$ cat src/rtl/fp_norm_lzc_stage_if.sv
// fp_norm_lzc_stage_if: valid/ready bus of the normalisation-control stage.
// Upstream side: in_valid/in_ready, in_sign, in_exp (signed EW), in_mant, clr.
// Downstream side: out_valid/out_ready, out_sign, out_exp, out_mant,
// shift_time, out_zero, out_uflow.
// The master drives inputs and out_ready; the slave (the stage) drives the rest.
interface fp_norm_lzc_stage_if #(
  parameter int DW       = 16,
  parameter int MANT_MUL = 22
);
  localparam int SHIFT = DW == 64 ? 7 : DW == 32 ? 6 : 5;
  localparam int EXP_W = DW == 64 ? 11 : DW == 32 ? 8 : 5;
  localparam int EW    = EXP_W + 2;
  logic                in_valid;
  logic                in_ready;
  logic                in_sign;
  logic [EW-1:0]       in_exp;
  logic [MANT_MUL-1:0] in_mant;
  logic                clr;
  logic                out_valid;
  logic                out_ready;
  logic                out_sign;
  logic [EW-1:0]       out_exp;
  logic [MANT_MUL-1:0] out_mant;
  logic [SHIFT-1:0]    shift_time;
  logic                out_zero;
  logic                out_uflow;
  modport master (
    output in_valid, in_sign, in_exp, in_mant, clr, out_ready,
    input  in_ready, out_valid, out_sign, out_exp, out_mant, shift_time, out_zero, out_uflow
  );
  modport slave (
    input  in_valid, in_sign, in_exp, in_mant, clr, out_ready,
    output in_ready, out_valid, out_sign, out_exp, out_mant, shift_time, out_zero, out_uflow
  );
endinterface

$ cat src/rtl/fp_norm_lzc_stage.sv
// fp_norm_lzc_stage: two-stage leading-zero count and exponent-clamped shift control.
// Ports: clk, rst (async active-high), bus (fp_norm_lzc_stage_if.slave).
// S1 registers the input beat; S2 registers shift_time, the adjusted exponent and
// flags computed from S1, with the mantissa and sign forwarded unshifted.
module fp_norm_lzc_stage #(
  parameter int DW       = 16,
  parameter int MANT_MUL = 22
) (
  input  logic                 clk,
  input  logic                 rst,
  fp_norm_lzc_stage_if.slave   bus
);
  localparam int SHIFT = DW == 64 ? 7 : DW == 32 ? 6 : 5;
  localparam int EXP_W = DW == 64 ? 11 : DW == 32 ? 8 : 5;
  localparam int EW    = EXP_W + 2;
  localparam int CW    = (SHIFT > EW ? SHIFT : EW) + 1;
  logic                s1_valid;
  logic                s1_sign;
  logic [EW-1:0]       s1_exp;
  logic [MANT_MUL-1:0] s1_mant;
  logic                adv;
  logic                nz;
  logic                e_gt1;
  logic                found;
  logic [SHIFT-1:0]    lzc;
  logic [SHIFT-1:0]    sh;
  logic [CW-1:0]       lzc_x;
  logic [CW-1:0]       lim_x;
  assign adv          = !bus.out_valid || bus.out_ready;
  assign bus.in_ready = !s1_valid || adv;
  always_comb begin
    lzc   = '0;
    found = 1'b0;
    for (int i = MANT_MUL - 1; i >= 0; i--) begin
      if (!found && s1_mant[i]) found = 1'b1;
      else if (!found) lzc = lzc + SHIFT'(1);
    end
  end
  assign nz    = |s1_mant;
  assign e_gt1 = $signed(s1_exp) > $signed(EW'(1));
  // e-1 is only consulted when e > 1, so zero-extending it is safe.
  assign lzc_x = CW'(lzc);
  assign lim_x = CW'(s1_exp - EW'(1));
  assign sh    = (nz && e_gt1) ? (lzc_x < lim_x ? lzc : lim_x[SHIFT-1:0]) : '0;
  always_ff @(posedge clk or posedge rst) begin
    if (rst) begin
      s1_valid <= 1'b0;
      s1_sign  <= 1'b0;
      s1_exp   <= '0;
      s1_mant  <= '0;
    end else if (bus.clr) begin
      s1_valid <= 1'b0;
    end else if (bus.in_ready) begin
      s1_valid <= bus.in_valid;
      if (bus.in_valid) begin
        s1_sign <= bus.in_sign;
        s1_exp  <= bus.in_exp;
        s1_mant <= bus.in_mant;
      end
    end
  end
  always_ff @(posedge clk or posedge rst) begin
    if (rst) begin
      bus.out_valid  <= 1'b0;
      bus.out_sign   <= 1'b0;
      bus.out_exp    <= '0;
      bus.out_mant   <= '0;
      bus.shift_time <= '0;
      bus.out_zero   <= 1'b0;
      bus.out_uflow  <= 1'b0;
    end else if (bus.clr) begin
      bus.out_valid <= 1'b0;
    end else if (adv) begin
      bus.out_valid <= s1_valid;
      if (s1_valid) begin
        bus.out_sign   <= s1_sign;
        bus.out_exp    <= nz ? s1_exp - EW'(sh) : '0;
        bus.out_mant   <= s1_mant;
        bus.shift_time <= sh;
        bus.out_zero   <= !nz;
        bus.out_uflow  <= nz && (lzc > sh);
      end
    end
  end
endmodule

$ cat src/flat_wrapper.sv
// flat-port wrapper written by rule: the top's interface ports become plain ports
module fp_norm_lzc_stage_flat 
#(
  parameter int DW       = 16,
  parameter int MANT_MUL = 22
)
  (clk, rst, bus_in_valid, bus_in_sign, bus_in_exp, bus_in_mant, bus_clr, bus_out_ready, bus_in_ready, bus_out_valid, bus_out_sign, bus_out_exp, bus_out_mant, bus_shift_time, bus_out_zero, bus_out_uflow);
  fp_norm_lzc_stage_if #(.DW(DW), .MANT_MUL(MANT_MUL)) bus_i ();
  input  logic clk;
  input  logic rst;
  input wire logic [$bits(bus_i.in_valid)-1:0] bus_in_valid;
  input wire logic [$bits(bus_i.in_sign)-1:0] bus_in_sign;
  input wire logic [$bits(bus_i.in_exp)-1:0] bus_in_exp;
  input wire logic [$bits(bus_i.in_mant)-1:0] bus_in_mant;
  input wire logic [$bits(bus_i.clr)-1:0] bus_clr;
  input wire logic [$bits(bus_i.out_ready)-1:0] bus_out_ready;
  output wire logic [$bits(bus_i.in_ready)-1:0] bus_in_ready;
  output wire logic [$bits(bus_i.out_valid)-1:0] bus_out_valid;
  output wire logic [$bits(bus_i.out_sign)-1:0] bus_out_sign;
  output wire logic [$bits(bus_i.out_exp)-1:0] bus_out_exp;
  output wire logic [$bits(bus_i.out_mant)-1:0] bus_out_mant;
  output wire logic [$bits(bus_i.shift_time)-1:0] bus_shift_time;
  output wire logic [$bits(bus_i.out_zero)-1:0] bus_out_zero;
  output wire logic [$bits(bus_i.out_uflow)-1:0] bus_out_uflow;
  assign bus_i.in_valid = bus_in_valid;
  assign bus_i.in_sign = bus_in_sign;
  assign bus_i.in_exp = bus_in_exp;
  assign bus_i.in_mant = bus_in_mant;
  assign bus_i.clr = bus_clr;
  assign bus_i.out_ready = bus_out_ready;
  assign bus_in_ready = bus_i.in_ready;
  assign bus_out_valid = bus_i.out_valid;
  assign bus_out_sign = bus_i.out_sign;
  assign bus_out_exp = bus_i.out_exp;
  assign bus_out_mant = bus_i.out_mant;
  assign bus_shift_time = bus_i.shift_time;
  assign bus_out_zero = bus_i.out_zero;
  assign bus_out_uflow = bus_i.out_uflow;
  fp_norm_lzc_stage #(.DW(DW), .MANT_MUL(MANT_MUL)) u_core (.clk(clk), .rst(rst), .bus(bus_i));
endmodule
$ cat config.mk
export PLATFORM = ihp-sg13g2
export DESIGN_NAME = fp_norm_lzc_stage_flat
export DESIGN_NICKNAME = d
export VERILOG_FILES = /design/src/rtl/fp_norm_lzc_stage_if.sv /design/src/rtl/fp_norm_lzc_stage.sv /design/src/flat_wrapper.sv
export SDC_FILE = /design/constraint.sdc
export NUM_CORES = 1
export LEC_CHECK = 0
export ABC_AREA = 0
export BUFFER_PORTS_ARGS = -buffer_cell sg13g2_buf_4
export CAP_MARGIN = 10
export CELL_PAD_IN_SITES_DETAIL_PLACEMENT = 1
export CELL_PAD_IN_SITES_GLOBAL_PLACEMENT = 1
export CORE_UTILIZATION = 28
export CTS_BUF_LIST = sg13g2_buf_4
export DETAILED_ROUTE_END_ITERATION = 8
export HOLD_SLACK_MARGIN = 0.1
export PLACE_DENSITY_LB_ADDON = 0.25
export SLEW_MARGIN = 25
export SYNTH_ARGS = -nofsm -noshare
export SYNTH_HDL_FRONTEND = slang
export SYNTH_SLANG_ARGS = --single-unit
$ cat constraint.sdc
create_clock -name clk -period 5.9 [get_ports clk]
set_input_delay 1.18 -clock clk [delete_from_list [all_inputs] [get_ports clk]]
set_output_delay 1.18 -clock clk [all_outputs]
set_load 0.005 [all_outputs]
==> run summary, run 1 <==
status -> finished with violations
violated checks -> fanout limit
synthesized area -> 6800 sq um
total core area -> 23,500 sq um
critical path fanouts, max -> 3
DRT Pass-1 Iters -> 4
row cnt -> 40
Pint -> 1.02 mW
post-route ant nets -> 0
final HPWL from detailed placement -> 11,900 microns
Total Power -> 1.31 mW
CTS Buffer Depth -> 2
Worst setup endpoint -> bus_in_ready
Num CTS Buffers -> 17
Max stage delay on crit path -> 0.15 ns
final setup violation count -> 0
Placed Cells -> 453
Main synth FF type -> dfrbpq_1
FF-to-FF path depth -> 14
Die Wd -> 191 microns
DP Area -> 7830 sq um
WL Metal2 -> 7490 microns
Total GRT Usage -> 5.81%
clk sinks -> 69
Non-Filler Instances -> 481
share of layout cells above drive strength 1 -> 22.7%
top cell type's share of synthesized area -> 49.7%
area grow syn2layout -> 19.7%
Setup Buffers After CTS -> 0
Synth Area per Inst -> 18.3 sq um
cts repair resizes -> 0
Seq cells post-synth -> 69
r2r setup slk -> 3.24 ns
switching share of power -> 22.2%
Seq pwr share -> 61.5%
Crit path required time -> 4.72 ns
Die ar. -> 36,400 sq um
Synth area leaders -> dfrbpq_1 (50%), mux2_1 (13%), o21ai_1 (4.1%)
Hold Buf Count CTS -> 0
die height -> 191 microns
Syn Inst Count -> 371
final wirelength -> 14,900 microns
number of max-fanout violations in the final report -> 1
syn_nets -> 406
via count -> 3,060
clock share of power -> 17.6%
Finished Core Util -> 34.6%
Pins Over Slew Limit -> 0
Setup crit end kind -> output pin
Max H-tree Level -> 4
clk root buf -> buf_4
endpoints failing hold -> 0
synth cell count leaders -> dfrbpq_1 (69), mux2_1 (47), nand2_1 (32)
Tmin final -> 2.76 ns
CP dominant cell by count -> buf_4
design area -> 8130 sq um
unrepaired setup endpoints after global routing -> false
arrival time at the worst endpoint -> 1.58 ns
HP Class -> flop to flop
Synth cell types -> 36
Clock Pin Slew Worst Setup and Hold Paths -> 0.04 ns
period utilization -> 46.8%
CP delay by family, top -> simple AND/OR/NAND/NOR gates
Logic pwr share -> 20.9%
WL per Instance -> 30.9 microns
Leak -> 973 nW
CTS tree -> done
clock skew -> 0.0122 ns
FMAX -> 362 MHz
Pwr Density -> 161 nW/um^2
Critical R2R Launch -> u_core.s1_mant[16]
crit start category -> input pin
Metal3 wire length -> 7260 microns
area leader, netlist -> dfrbpq_1
Worst-Margin Slew -> 0.433 ns
Clock Latency Late Sink -> 0.30 ns
# diodes -> 0
Metal4 WL -> 127 microns
initial antenna violation count -> 0
largest net degree at the start of global routing -> 17
DRC -> 0
Max Cap Violations -> 0
Max rail drop VDD -> 2220 uV
WP depth -> 4
Layout fillers -> 1,641
n_taps -> 0
sequential fraction of the synthesis area -> 49.7%
grt total ovfl -> 0
# IOs -> 74
sw power -> 0.290 mW
Syn. warnings -> 1
Critical Path Start -> bus_out_ready
DRT iter0 DRCs -> 169
Vias per Instance -> 6.36
Port-buffer cells -> 73
Fin Setup TNS -> 0 ns
CP Cell Sequence -> buf_4 > nand2b_1 > or2_1 > buf_4
critical path's slowest cell -> or2_1
critical path class -> input pin to output pin
Buf+Inv Stages, Crit Path -> 2
global-route wire length before repair -> 23,800 microns
count leader, synth -> dfrbpq_1
Slew HR -> 82.7%
FF-to-FF End -> u_core.bus.out_exp[5]
Initial Util -> 28.9%
Layout Nets -> 507
Final Wtd Congestion -> 0.488
vias in the first global route -> 3,475
[worst register-to-register path: stages (launching register included)]
cell and delay (ns):
dfrbpq_1 0.25, nand2b_1 0.12, nand4_1 0.29, nor4_2 0.27, a221oi_1 0.23, a221oi_1 0.23
or2_1 0.13, a221oi_1 0.10, buf_1 0.17, mux2_1 0.18, buf_1 0.17, nor3_1 0.07
a21oi_1 0.08, nand4_1 0.13, o21ai_1 0.12
[flip-flops by register name, indices dropped and copies added, names as in the netlist]
register               flops
u_core.bus.out_sign        1
u_core.bus.shift_time      5
u_core.s1_sign             1
u_core.bus.out_zero        1
u_core.bus.out_mant       22
u_core.s1_exp              7
u_core.bus.out_valid       1
u_core.s1_mant            22
u_core.s1_valid            1
u_core.bus.out_uflow       1
u_core.bus.out_exp         7
[routing by layer]
layer   part of all wire [%]  GRT usage (%)  vias up
Metal5                     0              0        -
Metal4                  0.85         0.0489        0
Metal3                    49           9.88       35
Metal2                    50           13.7     1436
Metal1                     -              -     1589
[final cells by class]
cell class	instances	area, sq um	share of cell area, %
inverter	15	81.6	1.00
sequential	69	3380	41.6
clock inverter	11	59.9	0.736
timing repair buffer	101	1260	15.5
multi-input combinational	268	3100	38.1
clock buffer	17	247	3.03
[cell families (layout without fill, tap and decap cells)]
| logic type | Yosys count | in the layout | synth area share [%] |
|---|---|---|---|
| simple gates | 135 | 135 | 18.8 |
| compound gates | 74 | 74 | 11.4 |
| flops | 69 | 69 | 49.7 |
| mux | 51 | 51 | 13.7 |
| buf+inv | 34 | 144 | 4.62 |
| xor+xnor | 8 | 8 | 1.71 |
[through the flow]
stage	setup slack (ns)	hold WS [ns]
after floorplan	3.31	0.270
after global placement	3.14	0.278
after detailed placement	3.13	0.279
after CTS	3.13	0.292
after global routing	2.91	0.308
final	3.14	0.287
[power by group through the flow]
| stage | Clock (mW) | Combinational [mW] | Sequential [mW] |
|---|---|---|---|
| floorplan | 0 | 0.157 | 0.795 |
| global placement | 0 | 0.273 | 0.813 |
| detailed placement | 0 | 0.278 | 0.814 |
| CTS | 0.240 | 0.278 | 0.808 |
| global route | 0.260 | 0.304 | 0.816 |
| finish | 0.230 | 0.273 | 0.805 |
[placed cells by master, fill, tap and decap left out, drive strengths merged, types with 4 or more instances in the layout]
| cell | count |
|---|---|
| a21o | 9 |
| buf | 118 |
| xnor2 | 6 |
| o21ai | 31 |
| mux2 | 51 |
| a221oi | 9 |
| inv | 26 |
| nand3b | 5 |
| or2 | 9 |
| a22oi | 4 |
| nand3 | 4 |
| nor2 | 21 |
| a21oi | 21 |
| nand4 | 10 |
| nor3 | 15 |
| nor2b | 4 |
| nand2b | 7 |
| nor4 | 8 |
| and2 | 9 |
| nand2 | 35 |
| dfrbpq | 69 |
[worst min path at each step]
stage                             from                      end  slack [ns]  cells after the start
6_report        u_core.bus.out_mant[8]   u_core.bus.out_mant[8]        0.29                      2
5_1_grt         u_core.bus.out_mant[8]   u_core.bus.out_mant[8]        0.31                      2
4_1_cts         u_core.bus.out_mant[8]   u_core.bus.out_mant[8]        0.29                      2
3_5_place_dp    u_core.bus.out_mant[8]   u_core.bus.out_mant[8]        0.28                      2
3_3_place_gp   u_core.bus.out_mant[20]  u_core.bus.out_mant[20]        0.28                      2
2_1_floorplan    u_core.bus.out_exp[2]    u_core.bus.out_exp[2]        0.27                      2
Power figures use the tool's default switching activity.
==> run 2, diff against run 1 <==
ABC_AREA = 1   (was 0)
clock period = 2.5 ns   (was 5.9 ns; I/O delays follow)
==> run summary, run 2 <==
Die Wd -> 186 microns
CTS tree -> done
Critical R2R Launch -> u_core.s1_mant[18]
CP dominant cell by count -> nand2_2
FF-to-FF End -> u_core.bus.out_exp[5]
initial antenna violation count -> 0
count leader, synth -> dfrbpq_1
Total GRT Usage -> 6.26%
area leader, netlist -> dfrbpq_1
clk root buf -> buf_4
HP Class -> flop to flop
n_taps -> 0
Slew HR -> 90.3%
syn_nets -> 455
# diodes -> 0
row cnt -> 39
DRC -> 0
Seq pwr share -> 62.4%
Num CTS Buffers -> 17
top cell type's share of synthesized area -> 53.2%
Setup WS pre-CTS -> -0.337 ns
Synth area leaders -> dfrbpq_1 (53%), nand2_1 (7.4%), a21oi_1 (6.1%)
DP Area -> 8040 sq um
share of layout cells above drive strength 1 -> 26.5%
Vias per Instance -> 5.35
unrepaired setup endpoints after global routing -> true
final wirelength -> 15,200 microns
Crit path required time -> 2.67 ns
number of max-fanout violations in the final report -> 1
Finished Core Util -> 39.4%
most frequent cells in the layout -> buf_1 (109), buf_4 (90), dfrbpq_1 (66)
period utilization -> 114%
CTS Buffer Depth -> 2
min-delay src -> u_core.bus.out_exp[3]
status -> finished with violations
Syn Inst Count -> 420
via count -> 3,386
DRT iter0 DRCs -> 118
vias in the first global route -> 3,785
Layout Nets -> 659
# IOs -> 74
DRT Pass-1 Iters -> 4
sequential fraction of the synthesis area -> 53.2%
Syn. warnings -> 1
Hold Buf Count CTS -> 0
violated checks -> fanout limit, setup timing
FF-to-FF path depth -> 32
hold path cells -> 2
Total Power -> 2.88 mW
arrival time at the worst endpoint -> 3.03 ns
commonest non-fill, non-tap cell in the layout -> buf_1
Tmin final -> 2.85 ns
design area -> 8730 sq um
multi-input logic area -> 2720 sq um
switching share of power -> 21.1%
clock skew -> 0.0107 ns
global-route wire length before repair -> 24,300 microns
clk sinks -> 69
die height -> 186 microns
endpoints failing hold -> 0
Initial Util -> 28.7%
final HPWL from detailed placement -> 12,000 microns
post-route ant nets -> 0
Final Wtd Congestion -> 0.480
synth cell count leaders -> dfrbpq_1 (69), nand2_1 (65), nor2_1 (53)
Leak -> 829 nW
FMAX -> 350 MHz
Setup crit end kind -> flop
total core area -> 22,100 sq um
Worst-Margin Slew -> 0.242 ns
setup ws final -> -0.354 ns
Synth Area per Inst -> 15.1 sq um
Die ar. -> 34,500 sq um
Main synth FF type -> dfrbpq_1
final setup violation count -> 11
critical path fanouts, max -> 5
Seq cells post-synth -> 69
Clock Pin Slew Worst Setup and Hold Paths -> 0.04 ns
area grow syn2layout -> 37.4%
critical path's slowest cell -> dfrbpq_2
Reg area -> 3390 sq um
WL per Instance -> 24.1 microns
Pins Over Slew Limit -> 0
sw power -> 0.610 mW
largest net degree at the start of global routing -> 17
clock share of power -> 18.7%
Max rail drop VDD -> 4030 uV
Largest regs -> u_core.bus.out_mant x22, u_core.s1_mant x22
synthesized area -> 6350 sq um
Max Cap Violations -> 0
Synth cell types -> 29
Clock Latency Late Sink -> 0.30 ns
Pwr Density -> 330 nW/um^2
r2r setup slk -> -0.35 ns
critical path class -> flop to flop
Logic pwr share -> 18.9%
Port-buffer cells -> 73
hold slack -> 0.296 ns
Max H-tree Level -> 4
grt total ovfl -> 0
crit start category -> flop
Max stage delay on crit path -> 0.19 ns
Pint -> 2.27 mW
Layout fillers -> 1,621
worst hold endpoint -> u_core.bus.out_exp[3]
## run 2: cell types whose count changed after synthesis, moves of 6 or more
cell	previous run	this run
mux2_1	47	7
inv_1	15	51
nor2_1	19	53
nand2_1	32	65
a21oi_1	18	43
nand2_2	3	17
a221oi_1	9	0
or2_1	8	0
and2_1	9	2
nand3_1	4	11
o21ai_1	31	38
a21o_1	9	3
buf_4	6	0
nand4_1	10	4
## run 2: routing by layer
layer | GRT usage, % | wire length, microns | share of wire (%) | vias to the layer above
Metal4 | 0 | 249 | 1.6 | 2
Metal5 | 0 | 14 | 0.092 | -
Metal1 | - | - | - | 1841
Metal3 | 10.0 | 6690 | 44 | 26
Metal2 | 15.6 | 8280 | 54 | 1517
## run 2: worst max-delay path: cells and delay by family (launching register included)
family	cells	cell delay [ns]
simple gates	27	1.99
xor+xnor	1	0.15
flops	1	0.19
buf+inv	4	0.41
## run 2: power by group through the flow
| stage | Combinational [mW] | Sequential [mW] | Clock, mW |
|---|---|---|---|
| floorplan | 0.227 | 1.80 | 0 |
| global placement | 0.527 | 1.81 | 0 |
| detailed placement | 0.535 | 1.82 | 0 |
| CTS | 0.552 | 1.80 | 0.557 |
| global route | 0.618 | 1.82 | 0.604 |
| finish | 0.545 | 1.80 | 0.538 |
## run 2: worst max-delay path by stage
stage | start | to | cells past startpoint | slack, ns
after floorplan | u_core.s1_mant[19] | u_core.bus.out_exp[5] | 31 | -0.14
after global placement | u_core.s1_mant[19] | u_core.bus.out_exp[4] | 33 | -0.19
after detailed placement | u_core.s1_mant[19] | u_core.bus.out_exp[4] | 33 | -0.34
after CTS | u_core.s1_mant[21] | u_core.bus.out_exp[5] | 33 | -0.24
after global routing | u_core.s1_mant[18] | u_core.bus.out_exp[5] | 32 | -0.66
final | u_core.s1_mant[18] | u_core.bus.out_exp[5] | 32 | -0.35
## run 2: final cells by class
cell class,instances,area share (%)
Sequential cell,69,38.8
Multi-Input combinational cell,285,31.1
Timing Repair Buffer,197,23.1
Inverter,54,3.51
Clock buffer,17,2.83
Clock inverter,11,0.686
## run 2: repair_timing
item                       CTS  global route
pin swaps                   27            24
setup endpoints to repair   11            12
hold endpoints to repair     0             0
gates resized for setup     30            20
setup buffers               30             8
## run 2: logic make-up (layout without fill, tap and decap cells)
family,after synthesis,in the layout,synth area share [%]
AOI/OAI and AO/OA,87,87,12.7
xor gates and xnor gates,7,7,1.60
buffers and inverters,66,279,6.14
DFF,69,69,53.2
muxes,7,7,2.00
and+or+nand+nor,184,184,24.4
## run 2: per-stage QoR
stage	TNS, ns	std cells
after floorplan	-0.318	420
after global placement	-0.823	579
after detailed placement	-1.97	579
after CTS	-1.28	632
after global routing	-5.44	633
final	-2.09	633
==> run 3, diff against run 2 <==
CORE_ASPECT_RATIO = 1.1   (was default)
==> run summary, run 3 (synthesis gave the netlist of run 2 again) <==
Max rail drop VDD -> 6680 uV
initial antenna violation count -> 0
final setup violation count -> 8
endpoints failing hold -> 0
violated checks -> fanout limit, setup timing
multi-input logic area -> 2700 sq um
Max Cap Violations -> 0
grt total ovfl -> 0
Largest regs -> u_core.bus.out_mant x22, u_core.s1_mant x22
clock skew -> 0.0138 ns
Vias per Instance -> 5.41
Layout Nets -> 657
Total GRT Usage -> 6.16%
critical path class -> flop to flop
via count -> 3,416
total core area -> 22,200 sq um
Pwr Density -> 333 nW/um^2
n_taps -> 0
Setup crit end kind -> flop
design area -> 8670 sq um
Num CTS Buffers -> 17
row cnt -> 41
Metal3 wire length -> 6380 microns
HP Class -> flop to flop
WL per Instance -> 24.5 microns
die height -> 193 microns
area grow syn2layout -> 36.4%
Max H-tree Level -> 4
most frequent cells in the layout -> buf_1 (110), buf_4 (90), dfrbpq_1 (67)
CP dominant cell by count -> nand2_2
post-route ant nets -> 0
DRT Pass-1 Iters -> 4
critical path's slowest cell -> nand3_1
Layout fillers -> 1,652
final wirelength -> 15,500 microns
Die ar. -> 34,500 sq um
Crit path required time -> 2.67 ns
unrepaired setup endpoints after global routing -> true
Tmin final -> 2.75 ns
Reg area -> 3380 sq um
CTS Buffer Depth -> 2
FF-to-FF End -> u_core.bus.out_exp[3]
largest net degree at the start of global routing -> 17
hold path cells -> 2
CTS tree -> done
vias in the first global route -> 3,702
critical path fanouts, max -> 4
Max stage delay on crit path -> 0.21 ns
DRC -> 0
worst hold endpoint -> u_core.bus.out_exp[3]
period utilization -> 110%
Pins Over Slew Limit -> 0
WL Metal2 -> 8960 microns
Final Wtd Congestion -> 0.499
Slew HR -> 86.4%
Initial Util -> 28.7%
Clock Latency Late Sink -> 0.30 ns
DRT iter0 DRCs -> 111
Total Power -> 2.88 mW
Metal4 WL -> 130 microns
Critical R2R Launch -> u_core.s1_mant[18]
DP Area -> 8000 sq um
DR top layer -> Metal4
clk sinks -> 69
share of layout cells above drive strength 1 -> 25.4%
FF-to-FF path depth -> 30
status -> finished with violations
final HPWL from detailed placement -> 12,200 microns
clk root buf -> buf_4
arrival time at the worst endpoint -> 2.91 ns
commonest non-fill, non-tap cell in the layout -> buf_1
# IOs -> 74
number of max-fanout violations in the final report -> 1
Die Wd -> 179 microns
min-delay src -> u_core.bus.out_exp[3]
setup ws final -> -0.246 ns
Leak -> 831 nW
# diodes -> 0
global-route wire length before repair -> 23,800 microns
Worst-Margin Slew -> 0.341 ns
Port-buffer cells -> 73
r2r setup slk -> -0.25 ns
Fin Setup TNS -> -1.78 ns
FMAX -> 364 MHz
Clock Pin Slew Worst Setup and Hold Paths -> 0.04 ns
Hold Buf Count CTS -> 0
Setup WS pre-CTS -> -0.325 ns
hold slack -> 0.292 ns
crit start category -> flop
==> run 3: cell count changes in the layout (fill, tap and decap cells not counted), sizes merged <==
| cell | previous run | this run |
|---|---|---|
| buf | 214 | 212 |
==> run 3: through the flow <==
step	instances	util [%]
after CTS	614	38.1
after global placement	573	36.1
after detailed placement	573	36.1
final	631	39.1
after global routing	631	39.1
after floorplan	420	-
==> run 3: how the worst max path moves through the flow <==
| stage | startpoint | to | cells past startpoint |
|---|---|---|---|
| after floorplan | u_core.s1_mant[19] | u_core.bus.out_exp[5] | 31 |
| after global placement | u_core.s1_mant[19] | u_core.bus.out_exp[5] | 35 |
| after detailed placement | u_core.s1_mant[19] | u_core.bus.out_exp[5] | 34 |
| after CTS | u_core.s1_mant[20] | u_core.bus.out_exp[5] | 30 |
| after global routing | u_core.s1_mant[18] | u_core.bus.out_exp[4] | 31 |
| final | u_core.s1_mant[18] | u_core.bus.out_exp[3] | 30 |
==> run 3: worst max-delay path: cells and delay by family (launching register included) <==
family,cells,cell delay (ns)
flip-flops,1,0.19
AND/OR/NAND/NOR,24,1.81
AO/OA/AOI/OAI,3,0.28
buffers and inverters,3,0.33
==> run 3: layer usage <==
| layer | track usage (%) | up-vias |
|---|---|---|
| Metal5 | 0 | - |
| Metal4 | 0 | 0 |
| Metal3 | 9.31 | 27 |
| Metal2 | 16.0 | 1548 |
| Metal1 | - | 1841 |
==> run 3: layout make-up <==
type / count / share of cell area (%)
Timing Repair Buffer: 195 / 22.7
Sequential cell: 69 / 39.0
Multi-Input combinational cell: 285 / 31.2
Clock inverter: 11 / 0.691
Clock buffer: 17 / 2.85
Inverter: 54 / 3.56
==> run 3: power by group <==
part | switching (mW) | internal (mW)
Combinational | 0.251 | 0.291
Sequential | 0.0844 | 1.72
Clock | 0.278 | 0.261
Total | 0.613 | 2.27
==> run 3: what timing repair did <==
action / 4_1_cts / 5_1_grt
cloned: 0 / 0
gates resized for setup: 13 / 24
pin swaps: 13 / 21
endpoints found under the setup margin: 11 / 12
setup buffers: 16 / 20
